<file path="src/rtl/nibble_serial_add_ctrl.sv">
// -----------------------------------------------------------------------------
// nibble_serial_add_ctrl
//
// Sequencer that performs one W-bit add or subtract (W = 4*NIBBLES) through
// a single, external, purely combinational 4-bit ripple-carry adder slice.
// The operation proceeds one nibble per clock, least-significant nibble first.
// The carry between nibbles is chained through an internal register.
//
// Subtraction is A + ~B + 1. The operand B is inverted when it is latched, and
// the carry register is preset to 1. A final carry of 1 therefore means
// "no borrow".
//
// Ports:
//   clk        rising-edge clock
//   rst        synchronous, active-high reset (priority over everything)
//   start      request, sampled only in IDLE
//   sub        0 = A+B+cin, 1 = A-B (cin ignored)
//   cin        carry-in for add
//   op_a/op_b  W-bit operands, latched on the accepted start
//   busy       high while the nibble loop runs
//   done       one-cycle pulse, sum/cout valid
//   sum        W-bit result register (valid from done until next start)
//   cout       final carry out
//   add_a/b/c  drive the adder slice (all zero outside RUN)
//   add_sum    slice sum4 (combinational response to add_a/b/c)
//   add_carry  slice carry4
// -----------------------------------------------------------------------------
module nibble_serial_add_ctrl #(
  parameter int NIBBLES = 4
) (
  input  logic                   clk,
  input  logic                   rst,
  input  logic                   start,
  input  logic                   sub,
  input  logic                   cin,
  input  logic [4*NIBBLES-1:0]   op_a,
  input  logic [4*NIBBLES-1:0]   op_b,
  output logic                   busy,
  output logic                   done,
  output logic [4*NIBBLES-1:0]   sum,
  output logic                   cout,
  output logic [3:0]             add_a,
  output logic [3:0]             add_b,
  output logic                   add_c,
  input  logic [3:0]             add_sum,
  input  logic                   add_carry
);

  localparam int W     = 4 * NIBBLES;
  // A one-nibble operand still needs a 1-bit counter so the vector is legal.
  localparam int IDX_W = (NIBBLES > 1) ? $clog2(NIBBLES) : 1;
  localparam logic [IDX_W-1:0] LAST_IDX = IDX_W'(NIBBLES - 1);

  typedef enum logic [1:0] {
    S_IDLE = 2'd0,
    S_RUN  = 2'd1,
    S_DONE = 2'd2
  } state_e;

  state_e           state_q, state_d;
  logic [IDX_W-1:0] idx_q,   idx_d;
  logic [W-1:0]     a_q,     a_d;
  logic [W-1:0]     b_q,     b_d;
  logic             carry_q, carry_d;
  logic [W-1:0]     sum_q,   sum_d;
  logic             cout_q,  cout_d;
  logic             busy_q,  busy_d;
  logic             done_q,  done_d;
  logic [3:0]       add_a_q, add_a_d;
  logic [3:0]       add_b_q, add_b_d;

  // ---------------------------------------------------------------------------
  // Next-state logic.
  // The slice inputs are registered. Each time idx changes, the nibble for the
  // new index is loaded, so add_a/add_b always line up with idx_q while in RUN.
  // ---------------------------------------------------------------------------
  always_comb begin
    // NOTE: every signal gets a default before the case; a path that leaves
    // one unassigned would infer a latch.
    state_d = state_q;
    idx_d   = idx_q;
    a_d     = a_q;
    b_d     = b_q;
    carry_d = carry_q;
    sum_d   = sum_q;
    cout_d  = cout_q;
    add_a_d = '0;
    add_b_d = '0;

    unique case (state_q)
      S_IDLE: begin
        if (start) begin
          a_d     = op_a;
          b_d     = sub ? ~op_b : op_b;
          carry_d = sub ? 1'b1 : cin;
          idx_d   = '0;
          add_a_d = a_d[3:0];
          add_b_d = b_d[3:0];
          state_d = S_RUN;
        end
      end

      S_RUN: begin
        sum_d[{idx_q, 2'b00} +: 4] = add_sum;
        if (idx_q == LAST_IDX) begin
          cout_d  = add_carry;
          // Clearing the carry here keeps add_c low outside RUN.
          carry_d = 1'b0;
          idx_d   = '0;
          state_d = S_DONE;
        end else begin
          carry_d = add_carry;
          idx_d   = idx_q + 1'b1;
          add_a_d = a_q[{idx_d, 2'b00} +: 4];
          add_b_d = b_q[{idx_d, 2'b00} +: 4];
        end
      end

      S_DONE: begin
        state_d = S_IDLE;
      end

      default: begin
        state_d = S_IDLE;
      end
    endcase

    busy_d = (state_d == S_RUN);
    done_d = (state_d == S_DONE);
  end

  // ---------------------------------------------------------------------------
  // State and registered outputs.
  // ---------------------------------------------------------------------------
  always_ff @(posedge clk) begin
    // NOTE: non-blocking assignments let every flop sample the pre-edge
    // values, whatever the order of the assignments below.
    if (rst) begin
      state_q <= S_IDLE;
      idx_q   <= '0;
      a_q     <= '0;
      b_q     <= '0;
      carry_q <= 1'b0;
      sum_q   <= '0;
      cout_q  <= 1'b0;
      busy_q  <= 1'b0;
      done_q  <= 1'b0;
      add_a_q <= '0;
      add_b_q <= '0;
    end else begin
      state_q <= state_d;
      idx_q   <= idx_d;
      a_q     <= a_d;
      b_q     <= b_d;
      carry_q <= carry_d;
      sum_q   <= sum_d;
      cout_q  <= cout_d;
      busy_q  <= busy_d;
      done_q  <= done_d;
      add_a_q <= add_a_d;
      add_b_q <= add_b_d;
    end
  end

  assign busy  = busy_q;
  assign done  = done_q;
  assign sum   = sum_q;
  assign cout  = cout_q;
  assign add_a = add_a_q;
  assign add_b = add_b_q;
  assign add_c = carry_q;

  // The counter must never address past the top nibble.
  a_idx_range: assert property (@(posedge clk) disable iff (rst)
    idx_q <= LAST_IDX);

  // The slice inputs are quiet whenever the loop is not running.
  a_quiet_idle: assert property (@(posedge clk) disable iff (rst)
    (state_q != S_RUN) |-> (add_a_q == 4'd0 && add_b_q == 4'd0 && !carry_q));

endmodule

</file>
<file path="config.mk">
export PLATFORM = ihp-sg13g2
export DESIGN_NAME = nibble_serial_add_ctrl
export DESIGN_NICKNAME = d
export VERILOG_FILES = /design/src/rtl/nibble_serial_add_ctrl.sv
export SDC_FILE = /design/constraint.sdc
export NUM_CORES = 1
export LEC_CHECK = 0
export BUFFER_PORTS_ARGS = -buffer_cell sg13g2_buf_4
export CAP_MARGIN = 20
export CORE_MARGIN = 20
export CORE_UTILIZATION = 45
export CTS_CLUSTER_SIZE = 4
export DETAILED_ROUTE_END_ITERATION = 6
export GPL_TIMING_DRIVEN = 0
export PLACE_DENSITY_LB_ADDON = 0.1
export SETUP_SLACK_MARGIN = 0.1
export SYNTH_ARGS = -nofsm -noshare
export SYNTH_HDL_FRONTEND = slang
export SYNTH_SLANG_ARGS = --single-unit
</file>
<file path="constraint.sdc">
create_clock -name clk -period 1.1 [get_ports clk]
set_clock_uncertainty 0.1 [all_clocks]
set_input_delay 0.11 -clock clk [delete_from_list [all_inputs] [get_ports clk]]
set_output_delay 0.11 -clock clk [all_outputs]
set_load 0.03 [all_outputs]
</file>
After elaboration in Yosys (flattened, before gate mapping)
Index checks and enable logic that the tools add are counted.

cells by class
  $add $sub $neg = 2
  equality and inequality tests = 5
  shift-type cells = 4
  mux-type cells = 18
  bitwise logic cells = 1
  reduce and logical (&&, ||, !) cells = 5

operators by type and width
  cell                                                                    number
  16-bit by 5-bit indexed part select with 4-bit output                   2
  16-bit bitwise mux                                                      1
  16-bit 2-to-1 mux                                                       1
  4-bit 2-to-1 mux                                                        4
  16-bit NOT                                                              1
  4-bit one-hot mux with 2 select lines                                   2
  4-bit by 6-bit variable shift with 16-bit output, first input constant  1
  4-bit by 6-bit indexed part select with 16-bit output                   1
  2-bit 2-to-1 mux                                                        4
  2-bit one-hot mux with 2 select lines                                   2
  4-bit negator with 6-bit output                                         1
  2-bit AND reduction                                                     3
  2-bit by 1-bit == test with 1-bit output, second input constant         2
  2-bit == test, second input constant                                    2
  1-bit 2-to-1 mux                                                        3
  2-bit by 1-bit adder with 2-bit output, second input constant           1
  2-bit zero test                                                         1
  2-bit != test, second input constant                                    1
  1-bit one-hot mux with 2 select lines                                   1
  2-bit nonzero test                                                      1

storage, ports and cells
  bits in registers = 64
  input bits = 42
  output and inout port bits = 28
  word-level logic and storage cells = 46

Depth between registers and ports, before layout
Gate-level depths: netlist of run 1.

  depth after elaboration = 4
  mapped depth = 6
  gate-level depth less buffers = 4

Worst setup path after synthesis of run 1
Ideal clock, no wire load.

  path type = register to register
  from = register busy (netlist name)
  to = register sum_q[0] (netlist: sum[0])
  library setup time = 0.122 ns
  data arrival time = 0.933 ns
  data required time = 0.878 ns
  setup slack = -0.055 ns
  stages on the path, launching flop included = 5
  buffers on the path = 0
  clock period less this slack = 1.155 ns
  path through = dfrbpq_1 nand2b_2 nand3b_1 mux2_1 nor2b_1

RTL lines
  item                  RTL line  RTL
  to (signal assigned)  156       sum_q <= sum_d;
  to (decl)             65        logic [W-1:0] sum_q, sum_d;

==> flow_summary.ini, run 1 <==
[clocking]
cts-htree-levels = 3
clk_latency_ns = 0.24
cts.sink_count = 54
clk_pin_slew_ns = 0.06
cts_buffers = 9
root_buffer = buf_4
ctsLongestPathBuffers = 2
tritoncts = done

[timing]
finalSetupTns_ns = -0.00362
worst_pin_slew_ns = 0.254
fin_ws_ns = -0.00362
max_slew_margin = 0.899
finalHoldViolations = 0
drv_fanout = 0
post-route-period-util = 1.00
period_needed_ns = 1.10
drv_slew = 0
rsz0062_at_grt = yes
fmax_mhz = 906
setup_viol = 1

[worst_hold_path]
min_delay_path_depth = 4
min_delay_worst_endpoint = b_q[8]
hp-start = op_b[8]
hold_path.class = primary input to register

[setup_path]
reg2regPathDepth = 7
cp-start-kind = register
path_class = register to register
r2r_slack_ns = -0.004
critPathMaxStageDelay_ns = 0.21
end_kind = register
crit_arrival_ns = 1.12
critical_path_required_ns = 1.11
slowest_stage = dfrbpq_2
crit_top_cell = buf_8
critPathTopFamily = buffers and inverters
crit_buf_inv = 3
reg2reg_to = sum[7]
path_max_fanout = 8
crit_path_cell_trace = buf_8 -> nand2b_2 -> buf_8 -> nor3_2 -> buf_8 -> nand2b_1 -> a21oi_2
reg2reg_from = busy

[outcome]
outcome = finished with violations
violations = setup timing

[die]
rows = 26
die_h_microns = 145
die_width_microns = 145
die-area_sq_mm = 0.0209
nWellTaps = 0
io-pin-count = 70
core_sq_mm = 0.0102
start_util = 0.480

[placed_design]
placed_area_sq_mm = 0.00643
routabilityCongestion = 0.517
post-dp-hpwl_microns = 8290
place_ws_ns = -0.398
port_buffers = 68

[global_route]
grt.total_usage = 0.0771
first_global_vias = 2680
antenna_found_initial = 0
grt_overflow = 0
grt_pass1_wl_microns = 18000
grt_max_degree = 9

[power]
ir_drop_mv = 9.02
leakage_uw = 0.210
p_per_area_mw_per_mm2 = 528
power.total_uw = 4400

[routing]
first_pass_iters = 4
viasPerCell = 5.28
drt-initial-drc-count = 124
wl_microns = 13000
drc = 0
vias = 2677
drtAntennaViolNets = 0
wire_per_inst_microns = 25.7

[synthesis]
synth_top_cell_area_share = 0.538
synth_area_leaders = dfrbpq_1 (54%), nand2_1 (6.5%), a21oi_1 (6.5%)
ys_seq_area_frac = 0.538
synth-seq-cells = 54
synth.distinct_cells = 29
synth_area_sq_mm = 0.00492
yosys_warnings = 1
syn_inst = 290
syn_area_per_cell_sq_um = 16.9
synth_area_leader_cell = dfrbpq_1

[final_layout]
n_fill_cell = 359
final_area_sq_mm = 0.00834
num-nets-final = 545
syn2layout_area_growth_pct = 69.7
drive_gt1_frac = 0.412
fin_util = 0.815
n_antenna_cell = 0

[flow_run]
drv_cap = 0
## worst max path at each step
stage,from,slack (ns),to,cells after the start
floorplan,state_q[1],0.02,sum[0],4
CTS,idx_q[1],0.03,sum[2],8
global placement,busy,-0.06,sum[3],4
finish,busy,-0.004,sum[7],7
detailed placement,idx_q[1],-0.40,sum[2],7
global route,idx_q[1],-0.06,cout,7
## per-stage QoR
step	std cells	hold WS (ns)
6_report	507	0.0176
5_1_grt	507	-0.00538
4_1_cts	496	0.000496
3_5_place_dp	426	0.175
3_3_place_gp	411	0.173
2_1_floorplan	343	0.106
## cell families (layout without fill, tap and decap cells)
family / after synthesis / after routing / share of synthesized area
other: 1 / 54 / 0.00148
DFF: 54 / 54 / 0.538
AOI/OAI and AO/OA: 44 / 44 / 0.0823
buffers and inverters: 22 / 186 / 0.0428
and+or+nand+nor: 145 / 145 / 0.258
xor gates and xnor gates: 16 / 16 / 0.0472
muxes: 8 / 8 / 0.0295
## placed cells by master, fill, tap and decap left out, drive strengths merged, types with 7 or more instances in the layout
cell type | synthesis | layout
nor3 | 16 | 16
dfrbpq | 54 | 54
nand2 | 51 | 51
a21oi | 35 | 35
mux2 | 8 | 8
xor2 | 12 | 12
o21ai | 8 | 8
dlygate4sd3 | 0 | 32
nor2 | 37 | 37
nand2b | 18 | 18
tiehi | 1 | 54
buf | 20 | 150
nor2b | 7 | 7
## Yosys cell counts
cell type and instances:
dfrbpq_1 54, nand2_1 44, a21oi_1 35, nor2_1 35
nand2b_1 16, xor2_1 12, nor3_1 11, buf_1 10
buf_2 8, mux2_1 8, o21ai_1 8, nand2_2 7
nor2b_1 6, nand3b_1 5, nor3_2 5, nand3_1 4
xnor2_1 4, or2_1 3, and3_1 2, buf_8 2
nand2b_2 2, nor2_2 2, a221oi_1 1, inv_2 1
inv_4 1, nor2b_2 1, nor4_1 1, or3_1 1
tiehi 1
## sequential cells by signal (all words and copies together) (netlist names)
register and flops:
add_b 4, sum 16, add_c 1, idx_q 2
cout 1, a_q 12, add_a 4, state_q 1
busy 1, b_q 12
## worst register-to-register path, stage by stage, from the launching register on
cell      delay (ns)
dfrbpq_2        0.21
buf_8           0.08
nand2b_2        0.07
buf_8           0.10
nor3_2          0.16
buf_8           0.13
nand2b_1        0.08
a21oi_2         0.05
## where the power goes
part	switching, uW	internal [uW]
clock	437	348
combinational	343	468
sequential	37.7	2770
## layer usage
layer	vias to the layer above	share of wire	track usage	routed length (microns)
Metal2	1210	0.56	0.206	7230
Metal1	1374	-	-	-
Metal5	-	0	0	0
Metal3	93	0.40	0.114	5210
Metal4	0	0.044	0.000219	575
## repair_timing
action,4_1_cts,5_1_grt
gates cloned,0,0
setup endpoints to repair,53,51
pin swaps,32,32
hold endpoints to repair,38,1
gates resized for setup,70,59
hold buffers,31,1
setup buffers,24,10
## cell type report
type	instances	area [sq um]	share of cell area
clock inverter	2	10.9	0.00130
inverter	2	29.0	0.00348
timing repair buffer	149	2350	0.282
buffer	20	394	0.0472
clock buffer	13	160	0.0191
multi-input combinational	213	2350	0.282
tie	54	392	0.0470
sequential	54	2650	0.318
Power figures use the tool's default switching activity.
==> inputs of run 2 (changes only) <==
Settings changed: CORE_UTILIZATION 45 to 53.
==> run 2 against run 1 <==
Effect of this change: the run now fails in 5_1_grt; area after synthesis unchanged; synthesized cell count stayed put.
==> flow_summary.ini, run 2 <==
[die]
io-pin-count = 70
rows = 24
die_h_microns = 136
die_width_microns = 136
start_util = 0.564

[placed_design]
port_buffers = 68
routabilityCongestion = 0.501
post-dp-hpwl_microns = 8230
dpl.cell_count = 426

[synthesis]
synth_area_sq_mm = 0.00492
synth_area_leader_cell = dfrbpq_1
ys.flop_type = dfrbpq_1
ys_top_cells_by_count = dfrbpq_1 (54), nand2_1 (44), a21oi_1 (35), nor2_1 (35), nand2b_1 (16)
syn_area_per_cell_sq_um = 16.9
synth_most_common_cell = dfrbpq_1
syn_inst = 290
synth_area_leaders = dfrbpq_1 (54%), nand2_1 (6.5%), a21oi_1 (6.5%)
synth_top_cell_area_share = 0.538
synth.distinct_cells = 29
yosys_warnings = 1
synth-seq-cells = 54
ys_seq_area_frac = 0.538

[clocking]
ctsLongestPathBuffers = 2
cts-htree-levels = 3
root_buffer = buf_4
cts_buffers = 9
cts.sink_count = 54

[timing]
worstEndpointType = register data pin
crit_endpoint = sum[1]$_SDFFE_PP0P_/D

[global_route]
antenna_found_initial = 0
grt_max_degree = 9

[outcome]
lastStage = 5_1_grt
outcome = did not finish
tool.error = [ERROR DPL-0033] detailed placement checks failed during check placement.
[run 2: cell families after synthesis]
kind of cell           share of synthesized area
AND/OR/NAND/NOR                            0.258
flip-flops                                 0.538
AO/OA/AOI/OAI                             0.0823
buffers and inverters                     0.0428
XOR/XNOR                                  0.0472
multiplexers                              0.0295
other                                    0.00148
[run 2: per-stage QoR]
| stage | setup slack (ns) | hold slack [ns] | cell area (sq um) |
|---|---|---|---|
| after floorplan | 0.0207 | 0.106 | 5340 |
| after global placement | -0.0430 | 0.171 | 6330 |
| after detailed placement | -0.405 | 0.175 | 6430 |
| after CTS | 0.0229 | 0.00114 | 7850 |
[run 2: repair_timing]
item | CTS
gates resized for setup | 94
hold buffers | 26
setup buffers | 25
endpoints found under the hold margin | 34
pin swaps | 42
setup endpoints to repair | 53
==> inputs of run 3 (changes only) <==
Settings changed: CORE_UTILIZATION 53 to 40, CTS_CLUSTER_SIZE 4 to default, PLACE_DENSITY_LB_ADDON 0.1 to 0.15, SETUP_SLACK_MARGIN 0.1 to default.
==> run 3 against run 2 <==
Effect of this change: the flow now finishes without violations.
==> flow_summary.ini, run 3 (synthesized netlist as in run 1, its figures left out) <==
[power]
ir_drop_mv = 7.81
leakage_uw = 0.321
power.total_uw = 4200
p_per_area_mw_per_mm2 = 567

[global_route]
first_global_vias = 2535
antenna_found_initial = 0
grt.total_usage = 0.0648
grt_max_degree = 9
grt_overflow = 0
grt_pass1_wl_microns = 16100

[die]
nWellTaps = 0
io-pin-count = 70
core_sq_mm = 0.0117
rows = 28
start_util = 0.421
die_h_microns = 151
die_width_microns = 151
die-area_sq_mm = 0.0228

[setup_path]
path_max_fanout = 7
path_class = register to register
crit_arrival_ns = 1.05
r2r_slack_ns = 0.06
critPathMaxStageDelay_ns = 0.21
crit_path_cell_trace = nand2b_2 -> nor2_2 -> buf_8 -> buf_1 -> buf_1 -> nor2_1 -> nor3_1
reg2regPathDepth = 7
critPathTopFamily = simple AND/OR/NAND/NOR gates
crit_buf_inv = 3
critical_path_required_ns = 1.11
crit_top_cell = buf_1
end_kind = register
cp-start-kind = register
slowest_stage = dfrbpq_2
reg2reg_to = b_q[9]
reg2reg_from = busy
cp-startpoint = busy

[final_layout]
num-nets-final = 529
largest_register_ffs = 16
layout_commonest_cell = buf_4
layout_common_cells = buf_4 (83), tiehi (54), dfrbpq_1 (51), nand2_1 (43), buf_1 (37)
syn2layout_area_growth_pct = 50.8
n_antenna_cell = 0
drive_gt1_frac = 0.254

[routing]
vias = 2431
drc = 0
viasPerCell = 4.94
drtAntennaViolNets = 0
first_pass_iters = 4
drt-initial-drc-count = 85
wire_per_inst_microns = 21.4
wl_microns = 10500

[placed_design]
routabilityCongestion = 0.508
post-dp-hpwl_microns = 8010
port_buffers = 68

[flow_run]
drv_cap = 0

[timing]
max_slew_margin = 0.882
drv_fanout = 0
setup_viol = 0
drv_slew = 0
post-route-period-util = 0.945
fmax_mhz = 962
finalSetupTns_ns = 0
worst_pin_slew_ns = 0.296
finalHoldViolations = 0
period_needed_ns = 1.04

[worst_hold_path]
min_delay_path_depth = 4
min_delay_worst_endpoint = b_q[6]
hp-start = op_b[6]
hold_path.class = primary input to register

[clocking]
cts.sink_count = 54
tritoncts = done
clk_pin_slew_ns = 0.05
cts_buffers = 9
ctsLongestPathBuffers = 2
root_buffer = buf_4
clk_latency_ns = 0.24
cts-htree-levels = 3

[outcome]
outcome = completed
run 3: worst max-delay path by stage:
stage / end / depth (start not counted)
floorplan: sum[0] / 4
global placement: sum[0] / 4
detailed placement: sum[0] / 7
CTS: a_q[8] / 7
global route: add_b[2] / 5
finish: b_q[9] / 7
run 3: final cells by class:
type                    instances  area (sq um)
clock inverters                 2          10.9
repair buffers                136          1910
flip-flops and latches         54          2650
inverters                       2          21.8
plain buffers                  17           185
fillers                       596          4270
multi-input cells             213          2070
clock buffers                  14           167
tie cells                      54           392
run 3: report_power, final:
part	total, uW	switching (uW)	internal (uW)
Sequential	2800	33.8	2770
Clock	793	434	358
Combinational	606	265	341
run 3: timing repair:
item                                    CTS  global route
setup buffers                             9            12
hold endpoints to repair                 37             4
gates resized for setup                  24            13
hold buffers                             29             4
pin swaps                                 2             2
endpoints found under the setup margin   47            40
run 3: routing by layer:
| layer | vias up | track usage | wire length [microns] | part of all wire |
|---|---|---|---|---|
| Metal5 | - | 0 | 0 | 0 |
| Metal4 | 0 | 0 | 167 | 0.016 |
| Metal3 | 37 | 0.0979 | 4390 | 0.42 |
| Metal2 | 1052 | 0.170 | 5970 | 0.57 |
| Metal1 | 1342 | - | - | - |
run 3: stage by stage:
step / worst slack, ns / std cells / instance area [sq um] / hold slack [ns] / utilization
6_report: 0.0608 / 492 / 7410 / 0.0103 / 0.634
5_1_grt: -0.0159 / 492 / 7410 / 0.000683 / 0.634
4_1_cts: 0.00304 / 479 / 7220 / 0.00147 / 0.618
3_5_place_dp: -0.400 / 426 / 6400 / 0.174 / 0.548
3_3_place_gp: -0.110 / 411 / 6290 / 0.177 / 0.538
2_1_floorplan: 0.0207 / 343 / 5300 / 0.106 / -
run 3: worst register-to-register path: cells and delay by family, from the launching register on:
family / cells / stage delay (ns)
DFF: 1 / 0.21
and+or+nand+nor: 4 / 0.35
buffers and inverters: 3 / 0.25
==> inputs of run 4 (changes only) <==
Settings changed: CORE_MARGIN 20 to default.
Clock period 1.1 ns to 0.9 ns, I/O delays scaled along.
==> run 4 against run 3 <==
Effect of this change: the run now ends with setup timing unresolved; final cell count increased by 3.0%; via count is 5.8% higher; sequential cell count unchanged; non-clock buffer count grew 15; routed wire length up 12%; count of clock-buffer cells in the layout is the same; largest cell class is now buffers.
==> flow_summary.ini, run 4 (synthesized netlist as in run 1, its figures left out) <==
[placed_design]
routabilityCongestion = 0.492
post-dp-hpwl_microns = 8400
dpl.cell_count = 426
port_buffers = 68
place_ws_ns = -0.516

[timing]
finalHoldViolations = 0
drv_slew = 0
rsz0062_at_grt = yes
setup_viol = 53
post-route-period-util = 1.17
fin_ws_ns = -0.150
fmax_mhz = 952
max_slew_margin = 0.901
drv_fanout = 0
period_needed_ns = 1.05
worst_pin_slew_ns = 0.248

[setup_path]
crit_arrival_ns = 1.06
crit_buf_inv = 2
cp-startpoint = state_q[1]
critical_path_required_ns = 0.91
path_max_fanout = 8
r2r_slack_ns = -0.15
crit_path_cell_trace = nand2b_2 -> buf_2 -> nor3_2 -> buf_8 -> nand2b_1 -> a21oi_2
path_class = register to register
cp-start-kind = register
critPathTopFamily = simple AND/OR/NAND/NOR gates
slowest_stage = dfrbpq_2
reg2reg_to = sum[6]
reg2reg_from = state_q[1]
critPathCapture = sum[6]
reg2regPathDepth = 6
cp_num_cells = 6
end_kind = register
critPathMaxStageDelay_ns = 0.20

[die]
start_util = 0.421
io-pin-count = 70
rows = 28
die-area_sq_mm = 0.0213
die_width_microns = 146
nWellTaps = 0
core_sq_mm = 0.0117
die_h_microns = 146

[global_route]
grt.total_usage = 0.0777
antenna_found_initial = 0
grt_overflow = 0
first_global_vias = 2682
grt_pass1_wl_microns = 18600
grt_max_degree = 9

[final_layout]
num-nets-final = 544
n_fill_cell = 510
syn2layout_area_growth_pct = 70.4
final_cells = 507
multi_input_area_sq_mm = 0.00238
largest_register_ffs = 16
regArea_sq_mm = 0.00265
layout_common_cells = buf_4 (77), tiehi (54), dfrbpq_1 (50), dlygate4sd3_1 (40), nand2_2 (34)
drive_gt1_frac = 0.412
layout_commonest_cell = buf_4
n_antenna_cell = 0

[power]
ir_drop_mv = 7.75
p_per_area_mw_per_mm2 = 641
leakage_uw = 0.293

[routing]
wl_microns = 11800
drc = 0
drtAntennaViolNets = 0
wire_per_inst_microns = 23.3
first_pass_iters = 4
drt-initial-drc-count = 92
vias = 2572
viasPerCell = 5.07

[clocking]
tritoncts = done
clk_pin_slew_ns = 0.05
root_buffer = buf_4
cts_buffers = 9
cts.sink_count = 54
clk_latency_ns = 0.24
cts-htree-levels = 3
ctsLongestPathBuffers = 2

[worst_hold_path]
min_delay_path_depth = 4
hold_path.class = primary input to register

[flow_run]
drv_cap = 0

[outcome]
violations = setup timing
outcome = finished with violations
## run 4: changes by cell type in the layout (fill, tap and decap cells not counted), sizes merged
cell,previous run,this run
dlygate4sd3,33,40
buf,134,142
## run 4: what timing repair did
action	in CTS	in global routing
hold buffers	38	2
setup endpoints to repair	53	55
gates resized for setup	77	34
endpoints found under the hold margin	44	2
setup buffers	25	7
pin swaps	34	27
## run 4: worst min-delay path, delay by kind of cell
| kind | cells | cell delay [ns] |
|---|---|---|
| simple gates | 2 | 0.12 |
| compound gates | 1 | 0.08 |
| buf+inv | 1 | 0.07 |
## run 4: routing by layer
layer   vias to the layer above  wire length [microns]  global-route usage
Metal2                     1131                   6610               0.206
Metal5                        -                      3                   0
Metal1                     1366                      -                   -
Metal4                        2                    374            0.000866
Metal3                       73                   4840               0.115
## run 4: cell type report
class | count | share of cell area
Tie cell | 54 | 0.0468
Clock inverter | 2 | 0.00130
Sequential cell | 54 | 0.317
Buffer | 18 | 0.0451
Inverter | 2 | 0.00260
Clock buffer | 14 | 0.0199
Multi-Input combinational cell | 213 | 0.284
Timing Repair Buffer | 150 | 0.284
## run 4: through the flow
step | hold slack [ns] | total power, uW | instance area [sq um] | TNS, ns | utilization
6_report | 0.0519 | 5370 | 8370 | -5.07 | 0.717
3_3_place_gp | 0.156 | 4080 | 6490 | -6.89 | 0.555
3_5_place_dp | 0.162 | 4110 | 6600 | -17.36 | 0.565
4_1_cts | 0.00114 | 5350 | 8170 | -5.21 | 0.699
2_1_floorplan | 0.0856 | 3850 | 5500 | -3.06 | -
5_1_grt | 0.0357 | 5570 | 8370 | -7.76 | 0.717
## run 4: power breakdown
part / internal, uW / switching, uW
Clock: 439 / 550
Sequential: 3380 / 46.5
Combinational: 559 / 396
Total: 4380 / 992
## run 4: how the worst min path moves through the flow
stage | to | slack, ns | from
3_3_place_gp | a_q[13] | 0.16 | op_a[13]
2_1_floorplan | add_a[0] | 0.09 | op_a[0]
5_1_grt | add_c | 0.04 | start
6_report | add_c | 0.05 | start
3_5_place_dp | add_a[0] | 0.16 | op_a[0]
4_1_cts | b_q[14] | 0.001 | op_b[14]
